[config.mk]
export PLATFORM = asap7
export DESIGN_NAME = pc_sequencer
export DESIGN_NICKNAME = d
export VERILOG_FILES = /design/src/rtl/pc_sequencer_pkg.sv /design/src/rtl/pc_sequencer_ret_stack.sv /design/src/rtl/pc_sequencer.sv
export SDC_FILE = /design/constraint.sdc
export NUM_CORES = 1
export LEC_CHECK = 0
export BUFFER_PORTS_ARGS = -buffer_cell BUFx2_ASAP7_75t_R
export CORE_MARGIN = 2
export CORE_UTILIZATION = 50
export CORNER = WC
export CTS_CLUSTER_DIAMETER = 15
export CTS_CLUSTER_SIZE = 12
export DETAILED_ROUTE_END_ITERATION = 16
export GPL_TIMING_DRIVEN = 0
export PLACE_DENSITY_LB_ADDON = 0.05
export SLEW_MARGIN = 25
export SYNTH_ARGS = -nofsm -noshare
export SYNTH_HDL_FRONTEND = slang
export SYNTH_SLANG_ARGS = --single-unit
[constraint.sdc]
# times in ps, capacitances in fF
create_clock -name clk -period 630 [get_ports clk]
set_input_delay 31.5 -clock clk [delete_from_list [all_inputs] [get_ports clk]]
set_output_delay 31.5 -clock clk [all_outputs]
set_load 3 [all_outputs]
[src/rtl/pc_sequencer_pkg.sv]
// Shared definitions for the fetch-side PC sequencer and the control-unit decode.
// Optional feature macro used by this slice: PC_STALL_EN (adds a stall input).
package pc_sequencer_pkg;

  // Default instruction-address width.
  localparam int PC_W_DEF = 10;

  // PC value loaded on reset.
  localparam logic [PC_W_DEF-1:0] RESET_PC = {PC_W_DEF{1'b0}};

  // Next-PC source select shared with the uc-side decode.
  typedef enum logic [1:0] {
    SEL_INC  = 2'd0,
    SEL_JMP  = 2'd1,
    SEL_CALL = 2'd2,
    SEL_RET  = 2'd3
  } pc_sel_e;

endpackage

[src/rtl/pc_sequencer_ret_stack.sv]
// Return-address LIFO: DEPTH x PC_W registers, write pointer equals depth.
// Push writes entry[depth], pop reads entry[depth-1]; push and pop are never
// requested together by the sequencer.
module ret_stack #(
  parameter int PC_W  = 10,
  parameter int DEPTH = 4
) (
  input  logic                       clk,
  input  logic                       reset,
  input  logic                       push_i,
  input  logic                       pop_i,
  input  logic [PC_W-1:0]            push_data_i,
  output logic [PC_W-1:0]            top_o,
  output logic                       full_o,
  output logic                       empty_o,
  output logic [$clog2(DEPTH):0]     depth_o
);

  localparam int AW = $clog2(DEPTH);
  localparam int DW = AW + 1;

  logic [PC_W-1:0] mem_q [DEPTH];
  logic [DW-1:0]   depth_q;
  logic [DW-1:0]   depth_d;
  logic [AW-1:0]   wr_idx_s;
  logic [AW-1:0]   top_idx_s;
  logic [DW-1:0]   top_full_s;

  assign full_o     = (depth_q == DW'(DEPTH));
  assign empty_o    = (depth_q == DW'(0));
  assign wr_idx_s   = depth_q[AW-1:0];
  assign top_full_s = depth_q - DW'(1);
  assign top_idx_s  = top_full_s[AW-1:0];
  assign top_o      = mem_q[top_idx_s];
  assign depth_o    = depth_q;

  // Depth counter next state: grow on accepted push, shrink on accepted pop.
  always_comb begin
    depth_d = depth_q;
    if (push_i && !full_o) begin
      depth_d = depth_q + DW'(1);
    end else if (pop_i && !empty_o) begin
      depth_d = depth_q - DW'(1);
    end else begin
      depth_d = depth_q;
    end
  end

  // Depth counter register with synchronous reset.
  always_ff @(posedge clk) begin
    if (reset) begin
      depth_q <= DW'(0);
    end else begin
      depth_q <= depth_d;
    end
  end

  // Entry storage; contents are don't-care after reset so no reset is applied.
  always_ff @(posedge clk) begin
    if (push_i && !full_o) begin
      mem_q[wr_idx_s] <= push_data_i;
    end
  end

endmodule

[src/rtl/pc_sequencer.sv]
// Program-counter stage with a hardware return-address stack.
// Define PC_STALL_EN to add a `stall` input that freezes PC, stack and flags.
module pc_sequencer
  import pc_sequencer_pkg::*;
#(
  parameter int PC_W  = PC_W_DEF,
  parameter int DEPTH = 4
) (
  input  logic                   clk,
  input  logic                   reset,
`ifdef PC_STALL_EN
  input  logic                   stall,
`endif
  input  logic                   s_inc,
  input  logic [PC_W-1:0]        jump_addr,
  input  logic                   call,
  input  logic                   ret,
  output logic [PC_W-1:0]        pc,
  output logic [$clog2(DEPTH):0] depth,
  output logic                   ovf,
  output logic                   unf
);

  logic [PC_W-1:0] pc_q;
  logic [PC_W-1:0] pc_d;
  logic            ovf_q;
  logic            ovf_d;
  logic            unf_q;
  logic            unf_d;
  logic [PC_W-1:0] pc_inc_s;
  logic [PC_W-1:0] stk_top_s;
  logic            stk_full_s;
  logic            stk_empty_s;
  logic            push_s;
  logic            pop_s;
  logic            stall_s;
  pc_sel_e         sel_s;

`ifdef PC_STALL_EN
  assign stall_s = stall;
`else
  assign stall_s = 1'b0;
`endif

  // Increment wraps modulo 2^PC_W naturally through truncation.
  assign pc_inc_s = pc_q + PC_W'(1);

  ret_stack #(
    .PC_W  (PC_W),
    .DEPTH (DEPTH)
  ) u_ret_stack (
    .clk         (clk),
    .reset       (reset),
    .push_i      (push_s),
    .pop_i       (pop_s),
    .push_data_i (pc_inc_s),
    .top_o       (stk_top_s),
    .full_o      (stk_full_s),
    .empty_o     (stk_empty_s),
    .depth_o     (depth)
  );

  // Decode priority ret > call > jump > increment, then select the next PC.
  always_comb begin
    sel_s  = SEL_INC;
    push_s = 1'b0;
    pop_s  = 1'b0;
    ovf_d  = ovf_q;
    unf_d  = unf_q;
    pc_d   = pc_q;
    if (stall_s) begin
      pc_d = pc_q;
    end else begin
      if (ret) begin
        if (!stk_empty_s) begin
          sel_s = SEL_RET;
          pop_s = 1'b1;
        end else begin
          sel_s = SEL_INC;
          unf_d = 1'b1;
        end
      end else if (call) begin
        sel_s = SEL_CALL;
        if (!stk_full_s) begin
          push_s = 1'b1;
        end else begin
          ovf_d = 1'b1;
        end
      end else if (!s_inc) begin
        sel_s = SEL_JMP;
      end else begin
        sel_s = SEL_INC;
      end
      case (sel_s)
        SEL_INC:  pc_d = pc_inc_s;
        SEL_JMP:  pc_d = jump_addr;
        SEL_CALL: pc_d = jump_addr;
        SEL_RET:  pc_d = stk_top_s;
        default:  pc_d = pc_inc_s;
      endcase
    end
  end

  // PC and sticky flag registers; reset overrides every other input.
  always_ff @(posedge clk) begin
    if (reset) begin
      pc_q  <= RESET_PC[PC_W-1:0];
      ovf_q <= 1'b0;
      unf_q <= 1'b0;
    end else begin
      pc_q  <= pc_d;
      ovf_q <= ovf_d;
      unf_q <= unf_d;
    end
  end

  assign pc  = pc_q;
  assign ovf = ovf_q;
  assign unf = unf_q;

endmodule

[asap7_excerpts/config.mk]
# From asap7/config.mk (excerpt)
# The design's config.mk overrides what is set with ?=.
export DONT_USE_CELLS          = *x1p*_ASAP7* *xp*_ASAP7*
export DONT_USE_CELLS          += SDF* ICG*
export PLACE_DENSITY ?= 0.60
export MIN_ROUTING_LAYER       ?= M2
export MIN_CLK_ROUTING_LAYER   ?= M4
export MAX_ROUTING_LAYER       ?= M7
[asap7_excerpts/tech.lef]
# From asap7/lef/asap7_tech_1x_201209.lef (excerpt)
LAYER M1
  TYPE ROUTING ;
  DIRECTION VERTICAL ;
  PITCH 0.036 ;
  WIDTH 0.018 ;
END M1
LAYER M2
  TYPE ROUTING ;
  DIRECTION HORIZONTAL ;
  WIDTH 0.018 ;
  PITCH 0.045 0.036 ;
END M2
LAYER M3
  TYPE ROUTING ;
  DIRECTION VERTICAL ;
  PITCH 0.036 ;
  WIDTH 0.018 ;
END M3
LAYER M4
  TYPE ROUTING ;
  DIRECTION HORIZONTAL ;
  PITCH 0.048 ;
  WIDTH 0.024 ;
END M4
LAYER M5
  TYPE ROUTING ;
  DIRECTION VERTICAL ;
  PITCH 0.048 ;
  WIDTH 0.024 ;
END M5
LAYER M6
  TYPE ROUTING ;
  DIRECTION HORIZONTAL ;
  PITCH 0.064 ;
  WIDTH 0.032 ;
END M6
LAYER M7
  TYPE ROUTING ;
  DIRECTION VERTICAL ;
  PITCH 0.064 ;
  WIDTH 0.032 ;
  TYPE ROUTING ;
  DIRECTION VERTICAL ;
END M7
# From asap7/lef/asap7sc7p5t_28_R_1x_220121a.lef (excerpt)
SITE asap7sc7p5t
  CLASS CORE ;
  SIZE 0.054 BY 0.270 ;
END asap7sc7p5t
[asap7_excerpts/setRC.tcl]
# From asap7/setRC.tcl (excerpt)
# Resistance in kohm and capacitance in fF, per um of wire. Final timing uses extracted values instead.
set_layer_rc -layer M2 -resistance 4.62311E-02 -capacitance 1.84542E-01
set_layer_rc -layer M3 -resistance 3.63251E-02 -capacitance 1.53955E-01
set_layer_rc -layer M4 -resistance 2.03083E-02 -capacitance 1.89434E-01
set_layer_rc -layer M5 -resistance 1.93005E-02 -capacitance 1.71593E-01
set_layer_rc -layer M6 -resistance 1.18619E-02 -capacitance 1.76146E-01
set_layer_rc -layer M7 -resistance 1.25311E-02 -capacitance 1.47030E-01
set_wire_rc -signal -resistance 3.23151E-02 -capacitance 1.73323E-01
set_wire_rc -clock -resistance 5.13971E-02 -capacitance 1.44549E-01
[asap7_excerpts/cells.lib]
/* Parts of the Liberty data used for synthesis and timing (excerpt, values as in the source).
   Cells: for some kinds of gate, the type with the most instances after synthesis. It also covers
   part of the worst setup path after synthesis. Some of that path's arcs have their delay table,
   with only the index points near the path's slews and loads. Where several tables fit an arc's
   edges, the slowest sets its delay; tables that set no delay on this path are left out. Further
   tables are examples, with their first few index points only. Units and nominal conditions, the
   same in each file, are given once. Other cells, attributes and tables are omitted. */
/* asap7/lib/NLDM/asap7sc7p5t_AO_RVT_SS_nldm_211120.lib.gz */
library (asap7sc7p5t_AO_RVT_SS_nldm_211120) {
  delay_model : table_lookup;
  capacitive_load_unit (1,ff);
  leakage_power_unit : "1pW";
  time_unit : "1ps";
  voltage_unit : "1V";
  nom_temperature : 100;
  nom_voltage : 0.63;
  operating_conditions (PVT_0P63V_100C) {
    process : 1;
    temperature : 100;
    voltage : 0.63;
  }
  lu_table_template (delay_template_7x7_x1) {
    variable_1 : input_net_transition;
    variable_2 : total_output_net_capacitance;
  }
  cell (AO222x2_ASAP7_75t_R) {
    area : 0.17496;
    pin (Y) {
      direction : output;
      function : "(A1 * A2) + (B1 * B2) + (C1 * C2)";
      timing () {
        related_pin : "B2";
        timing_sense : positive_unate;
        timing_type : combinational;
        when : "(A1 * !A2 * B1 * C1 * !C2)";
        cell_fall (delay_template_7x7_x1) {
          index_1 ("20, 40");
          index_2 ("1.44, 2.88");
          values ( \
            "67.8333, 74.7474", \
            "72.3641, 79.3118" \
          );
        }
      }
    }
    pin (A1) {
      direction : input;
      capacitance : 0.505873;
    }
    pin (A2) {
      direction : input;
      capacitance : 0.476042;
    }
    pin (B1) {
      direction : input;
      capacitance : 0.502801;
    }
    pin (B2) {
      direction : input;
      capacitance : 0.460242;
    }
    pin (C1) {
      direction : input;
      capacitance : 0.547447;
    }
    pin (C2) {
      direction : input;
      capacitance : 0.504078;
    }
  }
}
/* asap7/lib/NLDM/asap7sc7p5t_OA_RVT_SS_nldm_211120.lib.gz */
library (asap7sc7p5t_OA_RVT_SS_nldm_211120) {
  cell (OA21x2_ASAP7_75t_R) {
    area : 0.10206;
    leakage_power () {
      value : 2495.68;
    }
    pin (Y) {
      direction : output;
      function : "(A1 * B) + (A2 * B)";
    }
    pin (A1) {
      direction : input;
      capacitance : 0.513005;
    }
    pin (A2) {
      direction : input;
      capacitance : 0.542924;
    }
    pin (B) {
      direction : input;
      capacitance : 0.531608;
    }
  }
}
/* asap7/lib/NLDM/asap7sc7p5t_SEQ_RVT_SS_nldm_220123.lib */
library (asap7sc7p5t_SEQ_RVT_SS_nldm_220123) {
  power_lut_template (passive_power_template_7x1) {
    variable_1 : input_transition_time;
  }
  cell (DFFHQNx1_ASAP7_75t_R) {
    area : 0.2916;
    leakage_power () {
      value : 3148.24;
    }
    pin (QN) {
      direction : output;
      function : "IQN";
    }
    pin (CLK) {
      direction : input;
      capacitance : 0.446638;
      internal_power () {
        when : "(!D * !QN)";
        fall_power (passive_power_template_7x1) {
          index_1 ("5, 10, 20");
          values ( \
            "0.451302, 0.449199, 0.445102" \
          );
        }
      }
    }
    pin (D) {
      direction : input;
      capacitance : 0.524726;
    }
    ff (IQN,IQNN) {
      clocked_on : "CLK";
      next_state : "!D";
    }
  }
}
/* asap7/lib/NLDM/asap7sc7p5t_SIMPLE_RVT_SS_nldm_211120.lib.gz */
library (asap7sc7p5t_SIMPLE_RVT_SS_nldm_211120) {
  lu_table_template (delay_template_7x7_x1) {
    variable_1 : input_net_transition;
    variable_2 : total_output_net_capacitance;
  }
  cell (AND2x4_ASAP7_75t_R) {
    area : 0.1458;
    pin (Y) {
      direction : output;
      function : "(A * B)";
      timing () {
        related_pin : "B";
        timing_sense : positive_unate;
        timing_type : combinational;
        cell_fall (delay_template_7x7_x1) {
          index_1 ("10, 20, 40, 80");
          index_2 ("2.88, 5.76, 11.52");
          values ( \
            "28.8199, 33.4569, 41.3343", \
            "32.4194, 37.0414, 44.9391", \
            "39.4953, 43.9945, 51.88", \
            "50.3322, 55.2363, 63.3995" \
          );
        }
      }
    }
    pin (A) {
      direction : input;
      capacitance : 0.952813;
    }
    pin (B) {
      direction : input;
      capacitance : 0.914873;
    }
  }
  cell (NAND2x1_ASAP7_75t_R) {
    area : 0.08748;
    leakage_power () {
      value : 1019.9;
    }
    pin (Y) {
      direction : output;
      function : "(!A) + (!B)";
    }
    pin (A) {
      direction : input;
      capacitance : 0.924899;
    }
    pin (B) {
      direction : input;
      capacitance : 0.924444;
    }
  }
  cell (OR5x1_ASAP7_75t_R) {
    area : 0.11664;
    pin (Y) {
      direction : output;
      function : "(A) + (B) + (C) + (D) + (E)";
      timing () {
        related_pin : "E";
        timing_sense : positive_unate;
        timing_type : combinational;
        cell_fall (delay_template_7x7_x1) {
          index_1 ("10, 20, 40, 80");
          index_2 ("0.72, 1.44, 2.88, 5.76");
          values ( \
            "71.802, 78.8959, 90.0949, 108.141", \
            "73.7134, 80.7947, 91.9709, 110.042", \
            "76.7967, 83.8743, 95.0801, 113.129", \
            "81.9727, 89.0235, 100.183, 118.266" \
          );
        }
      }
    }
    pin (A) {
      direction : input;
      capacitance : 0.483058;
    }
    pin (B) {
      direction : input;
      capacitance : 0.434739;
    }
    pin (C) {
      direction : input;
      capacitance : 0.433194;
    }
    pin (D) {
      direction : input;
      capacitance : 0.434474;
    }
    pin (E) {
      direction : input;
      capacitance : 0.47167;
    }
  }
  cell (XNOR2x1_ASAP7_75t_R) {
    area : 0.17496;
    pin (Y) {
      direction : output;
      function : "(A * B) + (!A * !B)";
      timing () {
        related_pin : "B";
        timing_sense : positive_unate;
        timing_type : combinational;
        when : "A";
        cell_fall (delay_template_7x7_x1) {
          index_1 ("20, 40");
          index_2 ("1.44, 2.88");
          values ( \
            "34.7693, 41.5887", \
            "41.4012, 48.2223" \
          );
        }
      }
    }
    pin (A) {
      direction : input;
      capacitance : 1.3931;
    }
    pin (B) {
      direction : input;
      capacitance : 1.40192;
    }
  }
}
* Word-level counts from Yosys, hierarchy flattened
Memory sizes are Yosys's and may differ from the RTL's.
Cells that the tools add are included.
** Word-level totals
- Flip-flop bits (word level) :: 15
- Latch bits :: 0
- Bits in writable memories :: 40
- ROM bits :: 0
- Input bits :: 15
- Output and inout port bits :: 15
- Logic and storage cells :: 37
- Memories kept :: 1
** Operators by class
- $add $sub $neg :: 3
- Multiply operators :: 0
- Divide/modulo/power cells :: 0
- Magnitude comparators :: 0
- Equal/unequal tests :: 4
- Shift operators :: 0
- Mux-type cells :: 14
- Bitwise gates (word level) :: 1
- Reductions and logical operators :: 10
** Memory list
- u_ret_stack.mem_q :: depth 4, width 10, read ports 1, clocked after memory_dff 0, wr ports 1, line pc_sequencer_ret_stack.sv:22 : logic [PC_W-1:0] mem_q [DEPTH];
** Operators with widths (number)
- 10-bit case mux with 3 select lines :: 1
- 10-bit by 1-bit adder with 10-bit output, second input constant :: 1
- 1-bit two-way mux :: 8
- 2-bit two-way mux :: 3
- 3-bit two-way mux :: 2
- 2-bit equality test, second input constant :: 2
- 3-bit by 1-bit adder with 3-bit output, second input constant :: 1
- 3-bit equality test, second input constant :: 1
- 3-bit zero test :: 1
- 3-bit AND reduction :: 1
- 3-bit by 1-bit subtractor with 3-bit output, second input constant :: 1
- 2-bit by 1-bit equality test with 1-bit output, second input constant :: 1
- 1-bit logical AND :: 2
- 1-bit zero test :: 2
- 2-bit zero test :: 1
- 2-bit AND reduction :: 1
- 2-bit nonzero test :: 1
- 2-bit OR reduction :: 1
- 1-bit NOT :: 1

* Depth between registers and ports, before layout
- Depth in word-level cells :: 7
- Mapped depth :: 7
- Depth with buffers taken out :: 5

* Cells and area by module
A second synthesis with hierarchy kept.
** Second synthesis, totals
- Cell total of the unflattened synthesis :: 344
- Area total of the unflattened synthesis :: 42.369 um^2
** By module, submodules not included
- ret_stack :: times used 1, cells an instance 254, area each 31.551 um^2
- pc_sequencer :: times used 1, cells an instance 90, area each 10.818 um^2

* Worst setup path before layout
No wires, ideal clock.
- Path type :: register to register
- From :: register pc_q[0] (netlist: pc[0])
- To :: register pc_q[9] (netlist: pc[9])
- Setup time :: 8.2 ps
- Arrival time :: 429.5 ps
- Data required time :: 621.8 ps
- Slack :: 192.3 ps
- Cell stages (with the launch flop) :: 7
- Buffers on the path :: 1
- Period minus slack after synthesis :: 437.7 ps
- Path through :: DFFHQNx1 -> BUFx6f -> OR5x1 -> OR5x1 -> XNOR2x1 -> AO222x2 -> AND2x4
** Between the ends
- Word-level cells in the longest chain between the ends :: 2
** RTL lines
- from (decl) :: line pc_sequencer.sv:24 : logic [PC_W-1:0] pc_q;
- from (signal assigned) :: line pc_sequencer.sv:107 : pc_q <= RESET_PC[PC_W-1:0];
- from (signal assigned) :: line pc_sequencer.sv:111 : pc_q <= pc_d;
- 10-bit by 1-bit adder with 10-bit output :: line pc_sequencer.sv:46 : assign pc_inc_s = pc_q + PC_W'(1);
- 10-bit case mux with 3 select lines :: line pc_sequencer.sv:94 : case (sel_s)
Every way passes these cells.
A chain may end at the register's enable or synchronous reset.

* Worst setup path after layout
- From :: register u_ret_stack.depth_q[1] (netlist: u_ret_stack.depth_o[1])
- To :: memory u_ret_stack.mem_q[1][2]
** Between the ends
- Word-level cells in the longest chain between the ends :: 7
- Elaborated cells on any way between the ends :: 8
- Those cells by class :: 1 x eq/ne; 5 x mux; 2 x reduce/logical
** RTL lines
- from (decl) :: line pc_sequencer_ret_stack.sv:23 : logic [DW-1:0] depth_q;
- from (signal assigned) :: line pc_sequencer_ret_stack.sv:54 : depth_q <= depth_d;
- 3-bit equality test :: line pc_sequencer_ret_stack.sv:29 : assign full_o = (depth_q == DW'(DEPTH));
- 1-bit two-way mux :: line pc_sequencer.sv:84 : if (!stk_full_s) begin
- 1-bit two-way mux :: line pc_sequencer.sv:82 : end else if (call) begin
- 1-bit two-way mux :: line pc_sequencer.sv:74 : if (ret) begin
- 1-bit logical AND :: line pc_sequencer_ret_stack.sv:60 : if (push_i && !full_o) begin
- 1-bit two-way mux :: line pc_sequencer_ret_stack.sv:60
- 1-bit two-way mux (not written as such) :: line pc_sequencer_ret_stack.sv:61 : mem_q[wr_idx_s] <= push_data_i;
- to (decl) :: line pc_sequencer_ret_stack.sv:22
Several ways; a longest one is shown, not always the timed one.

* Use of the excerpt's cells after synthesis
** Instances and area
- DFFHQNx1 :: number 55, area 16.038 um^2
- NAND2x1 :: number 52, area 4.549 um^2
- OA21x2 :: number 47, area 4.797 um^2
- AO222x2 :: number 9, area 1.575 um^2
- OR5x1 :: number 2, area 0.233 um^2
- XNOR2x1 :: number 1, area 0.175 um^2
- AND2x4 :: number 1, area 0.146 um^2
- types not in the excerpt (19) :: number 133, area 11.533 um^2
- total :: number 300, area 39.045 um^2

* Worst setup path after synthesis, arc by arc
No wires, ideal clock.
** Launch
- Path type :: register to register
- Launch clock arrival :: 0.0 ps
** Arc by arc
- DFFHQNx1 :: timing arc CLK -> QN, edges rise -> fall, input transition 0.0 ps, load capacitance 1.12 fF, cell delay 71.7 ps
- BUFx6f :: timing arc A -> Y, edges fall -> fall, input transition 35.8 ps, load capacitance 4.49 fF, cell delay 36.2 ps
- OR5x1 :: timing arc E -> Y, edges fall -> fall, input transition 15.5 ps, load capacitance 3.15 fF, cell delay 92.8 ps
- OR5x1 :: timing arc E -> Y, edges fall -> fall, input transition 51.6 ps, load capacitance 1.40 fF, cell delay 85.0 ps
- XNOR2x1 :: timing arc B -> Y, edges fall -> fall, input transition 34.1 ps, load capacitance 2.54 fF, cell delay 44.7 ps
- AO222x2 :: timing arc B2 -> Y, edges fall -> fall, input transition 38.6 ps, load capacitance 0.91 fF, cell delay 69.5 ps
- AND2x4 :: timing arc B -> Y, edges fall -> fall, input transition 22.7 ps, load capacitance 0.52 fF, cell delay 29.6 ps
** At the end point
- Arrival time :: 429.5 ps
- Data required time :: 621.8 ps
- Slack :: 192.3 ps

==> results.sh <==
export IMPL_final_area_um2=44.5
export IMPL_drc_errors=0
export IMPL_finalSetupTns_ps=0
export IMPL_synth_top_area_cell="DFFHQNx1"
export IMPL_die_x_um=12.8
export IMPL_crit_buf_inv=4
export IMPL_cp_end_kind="flop"
export IMPL_routabilityCongestion=0.557
export IMPL_fin_crit_ps=492
export IMPL_syn_cell_area_um2=39.0
export IMPL_initial_utilization_pct=51.7
export IMPL_finalMaxSlewViolations=0
export IMPL_whs_ps=11.8
export IMPL_cts_sinks=55
export IMPL_grt_pass1_vias=2399
export IMPL_final_nets=362
export IMPL_ys_ff_latch=55
export IMPL_cpMaxStageDelayCell="DFFHQNx1"
export IMPL_setup_viol=0
export IMPL_routedWlPerCell_um=1.83
export IMPL_synth_top_area_share_pct=41.1
export IMPL_grt_pass1_wl_mm=1.19
export IMPL_slew_headroom_pct=68.1
export IMPL_cts_setup_buffers=0
export IMPL_final_antenna_net_count=0
export IMPL_grt_max_degree=16
export IMPL_cts_buffers=5
export IMPL_track_usage_pct=5.55
export IMPL_ys_seq_area_share_pct=41.1
export IMPL_path_cells="BUFx3 > INVx1 > BUFx2 > OR3x1 > BUFx2 > NAND2x1 > OA21x2"
export IMPL_total_leakage_power_nw=517
export IMPL_dieArea_um2=165
export IMPL_critPathMaxStageDelay_ps=112
export IMPL_synthCells=300
export IMPL_critPathTopFamily="buffers and inverters"
export IMPL_avgSynthCellArea_um2=0.130
export IMPL_cts_htree_levels=2
export IMPL_path_max_fanout=10
export IMPL_totalWireLength_um=755
export IMPL_dieHeight_um=12.8
export IMPL_ioPinCount=30
export IMPL_peakVddDrop_mv=1.67
export IMPL_status="finished, final reports clean"
export IMPL_antenna_cells=0
export IMPL_first_iter_violations=66
export IMPL_crit_top_cell="BUFx2"
export IMPL_power_mw=0.243
export IMPL_finalClockSkew_ps=8.92
export IMPL_hpwl_um=572
export IMPL_rsz0062_at_grt="false"
export IMPL_synthTopCellsByArea="DFFHQNx1 (41%), OA21x2 (12%), NAND2x1 (12%), AO222x2 (4.0%), OA211x2 (3.9%)"
export IMPL_via_per_inst=6.53
export IMPL_critPathKind="reg -> reg"
export IMPL_cts_root_buf="BUFx2"
export IMPL_cap_viol_max_count=0
export IMPL_synth_cell_types=26
export IMPL_cts_tree="done"
export IMPL_area_growth_pct=14.0
export IMPL_grt_overflow_total=0
export IMPL_clk_pin_slew_ps=71
export IMPL_fp_row_count=32
export IMPL_cp_arrival_ps=558
export IMPL_finalHoldViolCount=0
export IMPL_syn_num_nets=315
export IMPL_coreArea_um2=75.6
export IMPL_startpoint_type="flop"
export IMPL_drive_gt1_share_pct=48.6
export IMPL_worst_pin_slew_ps=102
export IMPL_power_density_nw_per_um2=5470
export IMPL_cts_max_path_buffers=2
export IMPL_insertion_delay_ps=86
export IMPL_synth_warnings=1
export IMPL_holdCritPathClass="in -> reg"
export IMPL_io_buffers=29
export IMPL_dpl_cell_area_um2=43.0
export IMPL_drtPass1Iterations=2
export IMPL_required_ps=696
export IMPL_dr_total_vias=2689
export IMPL_finalCritPeriodShare_pct=78.2
export IMPL_post_route_util_pct=58.9
export IMPL_fmax_mhz=2030
==> worst paths after layout <==
kind                             end               startpoint  slack (ps)  cells after the start
max          u_ret_stack.mem_q[1][2]   u_ret_stack.depth_o[1]         138                      7
min           u_ret_stack.depth_o[0]                    reset          12                      4
max reg2reg  u_ret_stack.mem_q[1][2]   u_ret_stack.depth_o[1]         138                      7
min reg2reg  u_ret_stack.mem_q[1][9]  u_ret_stack.mem_q[1][9]          95                      2
==> cells in the mapped netlist <==
cell and count:
AND2x2 11, AND2x4 1, AND3x1 2, AND5x1 1, AO21x1 13, AO222x2 9
AO22x1 1, AOI21x1 1, BUFx2 20, BUFx3 1, BUFx6f 1, DFFHQNx1 55
INVx1 29, NAND2x1 52, NOR2x1 3, OA211x2 13, OA21x2 47, OA22x2 1
OAI21x1 11, OR2x2 10, OR3x1 6, OR4x1 2, OR5x1 2, XNOR2x1 1
XNOR2x2 6, XOR2x2 1
==> cell type report <==
class,instances,area (µm²)
Fill cell,451,31.1
Buffer,22,1.69
Timing Repair Buffer,40,2.92
Multi-Input combinational cell,194,20.0
Tap cell,64,1.87
Clock buffer,8,0.671
Sequential cell,55,16.0
Inverter,29,1.27
==> layer usage <==
layer / vias to the layer above / wire length [µm] / track usage, %
M1: 1099 / - / -
M2: 1466 / 339 / 13.7
M3: 109 / 342 / 10.5
M4: 15 / 55 / 1.55
M5: 0 / 18 / 1.26
M6: 0 / 0 / 0
M7: - / 0 / 0
==> per-stage QoR <==
stage	setup WS, ps	cells
floorplan	192	300
global placement	158	393
detailed placement	158	393
CTS	144	403
global route	122	412
finish	138	412
==> what timing repair did <==
action | CTS | global route
hold endpoints to repair | 4 | 9
hold buffers | 2 | 9
resized for setup | 0 | 0
==> cells by family (layout without fill, tap and decap cells) <==
| family | Yosys count | after routing | synth area share (%) |
|---|---|---|---|
| buf+inv | 51 | 99 | 7.58 |
| compound gates | 96 | 96 | 27.4 |
| simple gates | 90 | 90 | 20.6 |
| flops | 55 | 55 | 41.1 |
| xor+xnor | 8 | 8 | 3.32 |
==> worst register-to-register path: stages, from the launching register on <==
cell	delay (ps)
DFFHQNx1	112
BUFx3	61
INVx1	50
BUFx2	69
OR3x1	60
BUFx2	59
NAND2x1	28
OA21x2	34
==> placed cells by master (no fill, tap or decap), types with 6 or more instances in the layout <==
cell,count
BUFx2,66
DFFHQNx1,55
NAND2x1,52
OA21x2,47
INVx1,29
AO21x1,13
OA211x2,13
OAI21x1,11
AND2x2,11
OR2x2,10
AO222x2,9
OR3x1,6
XNOR2x2,6
==> registers in the layout, indices dropped and copies added, names as in the netlist <==
name / flops
u_ret_stack.depth_o: 3
pc: 10
ovf: 1
u_ret_stack.mem_q: 40
unf: 1
==> report_power, final <==
group	internal [mW]	leakage (nW)	total [mW]	switching, mW
Sequential	0.116	170	0.131	0.0146
Clock	0.0121	9.43	0.0361	0.0240
Combinational	0.0461	338	0.0763	0.0299
Power figures use the tool's default switching activity.
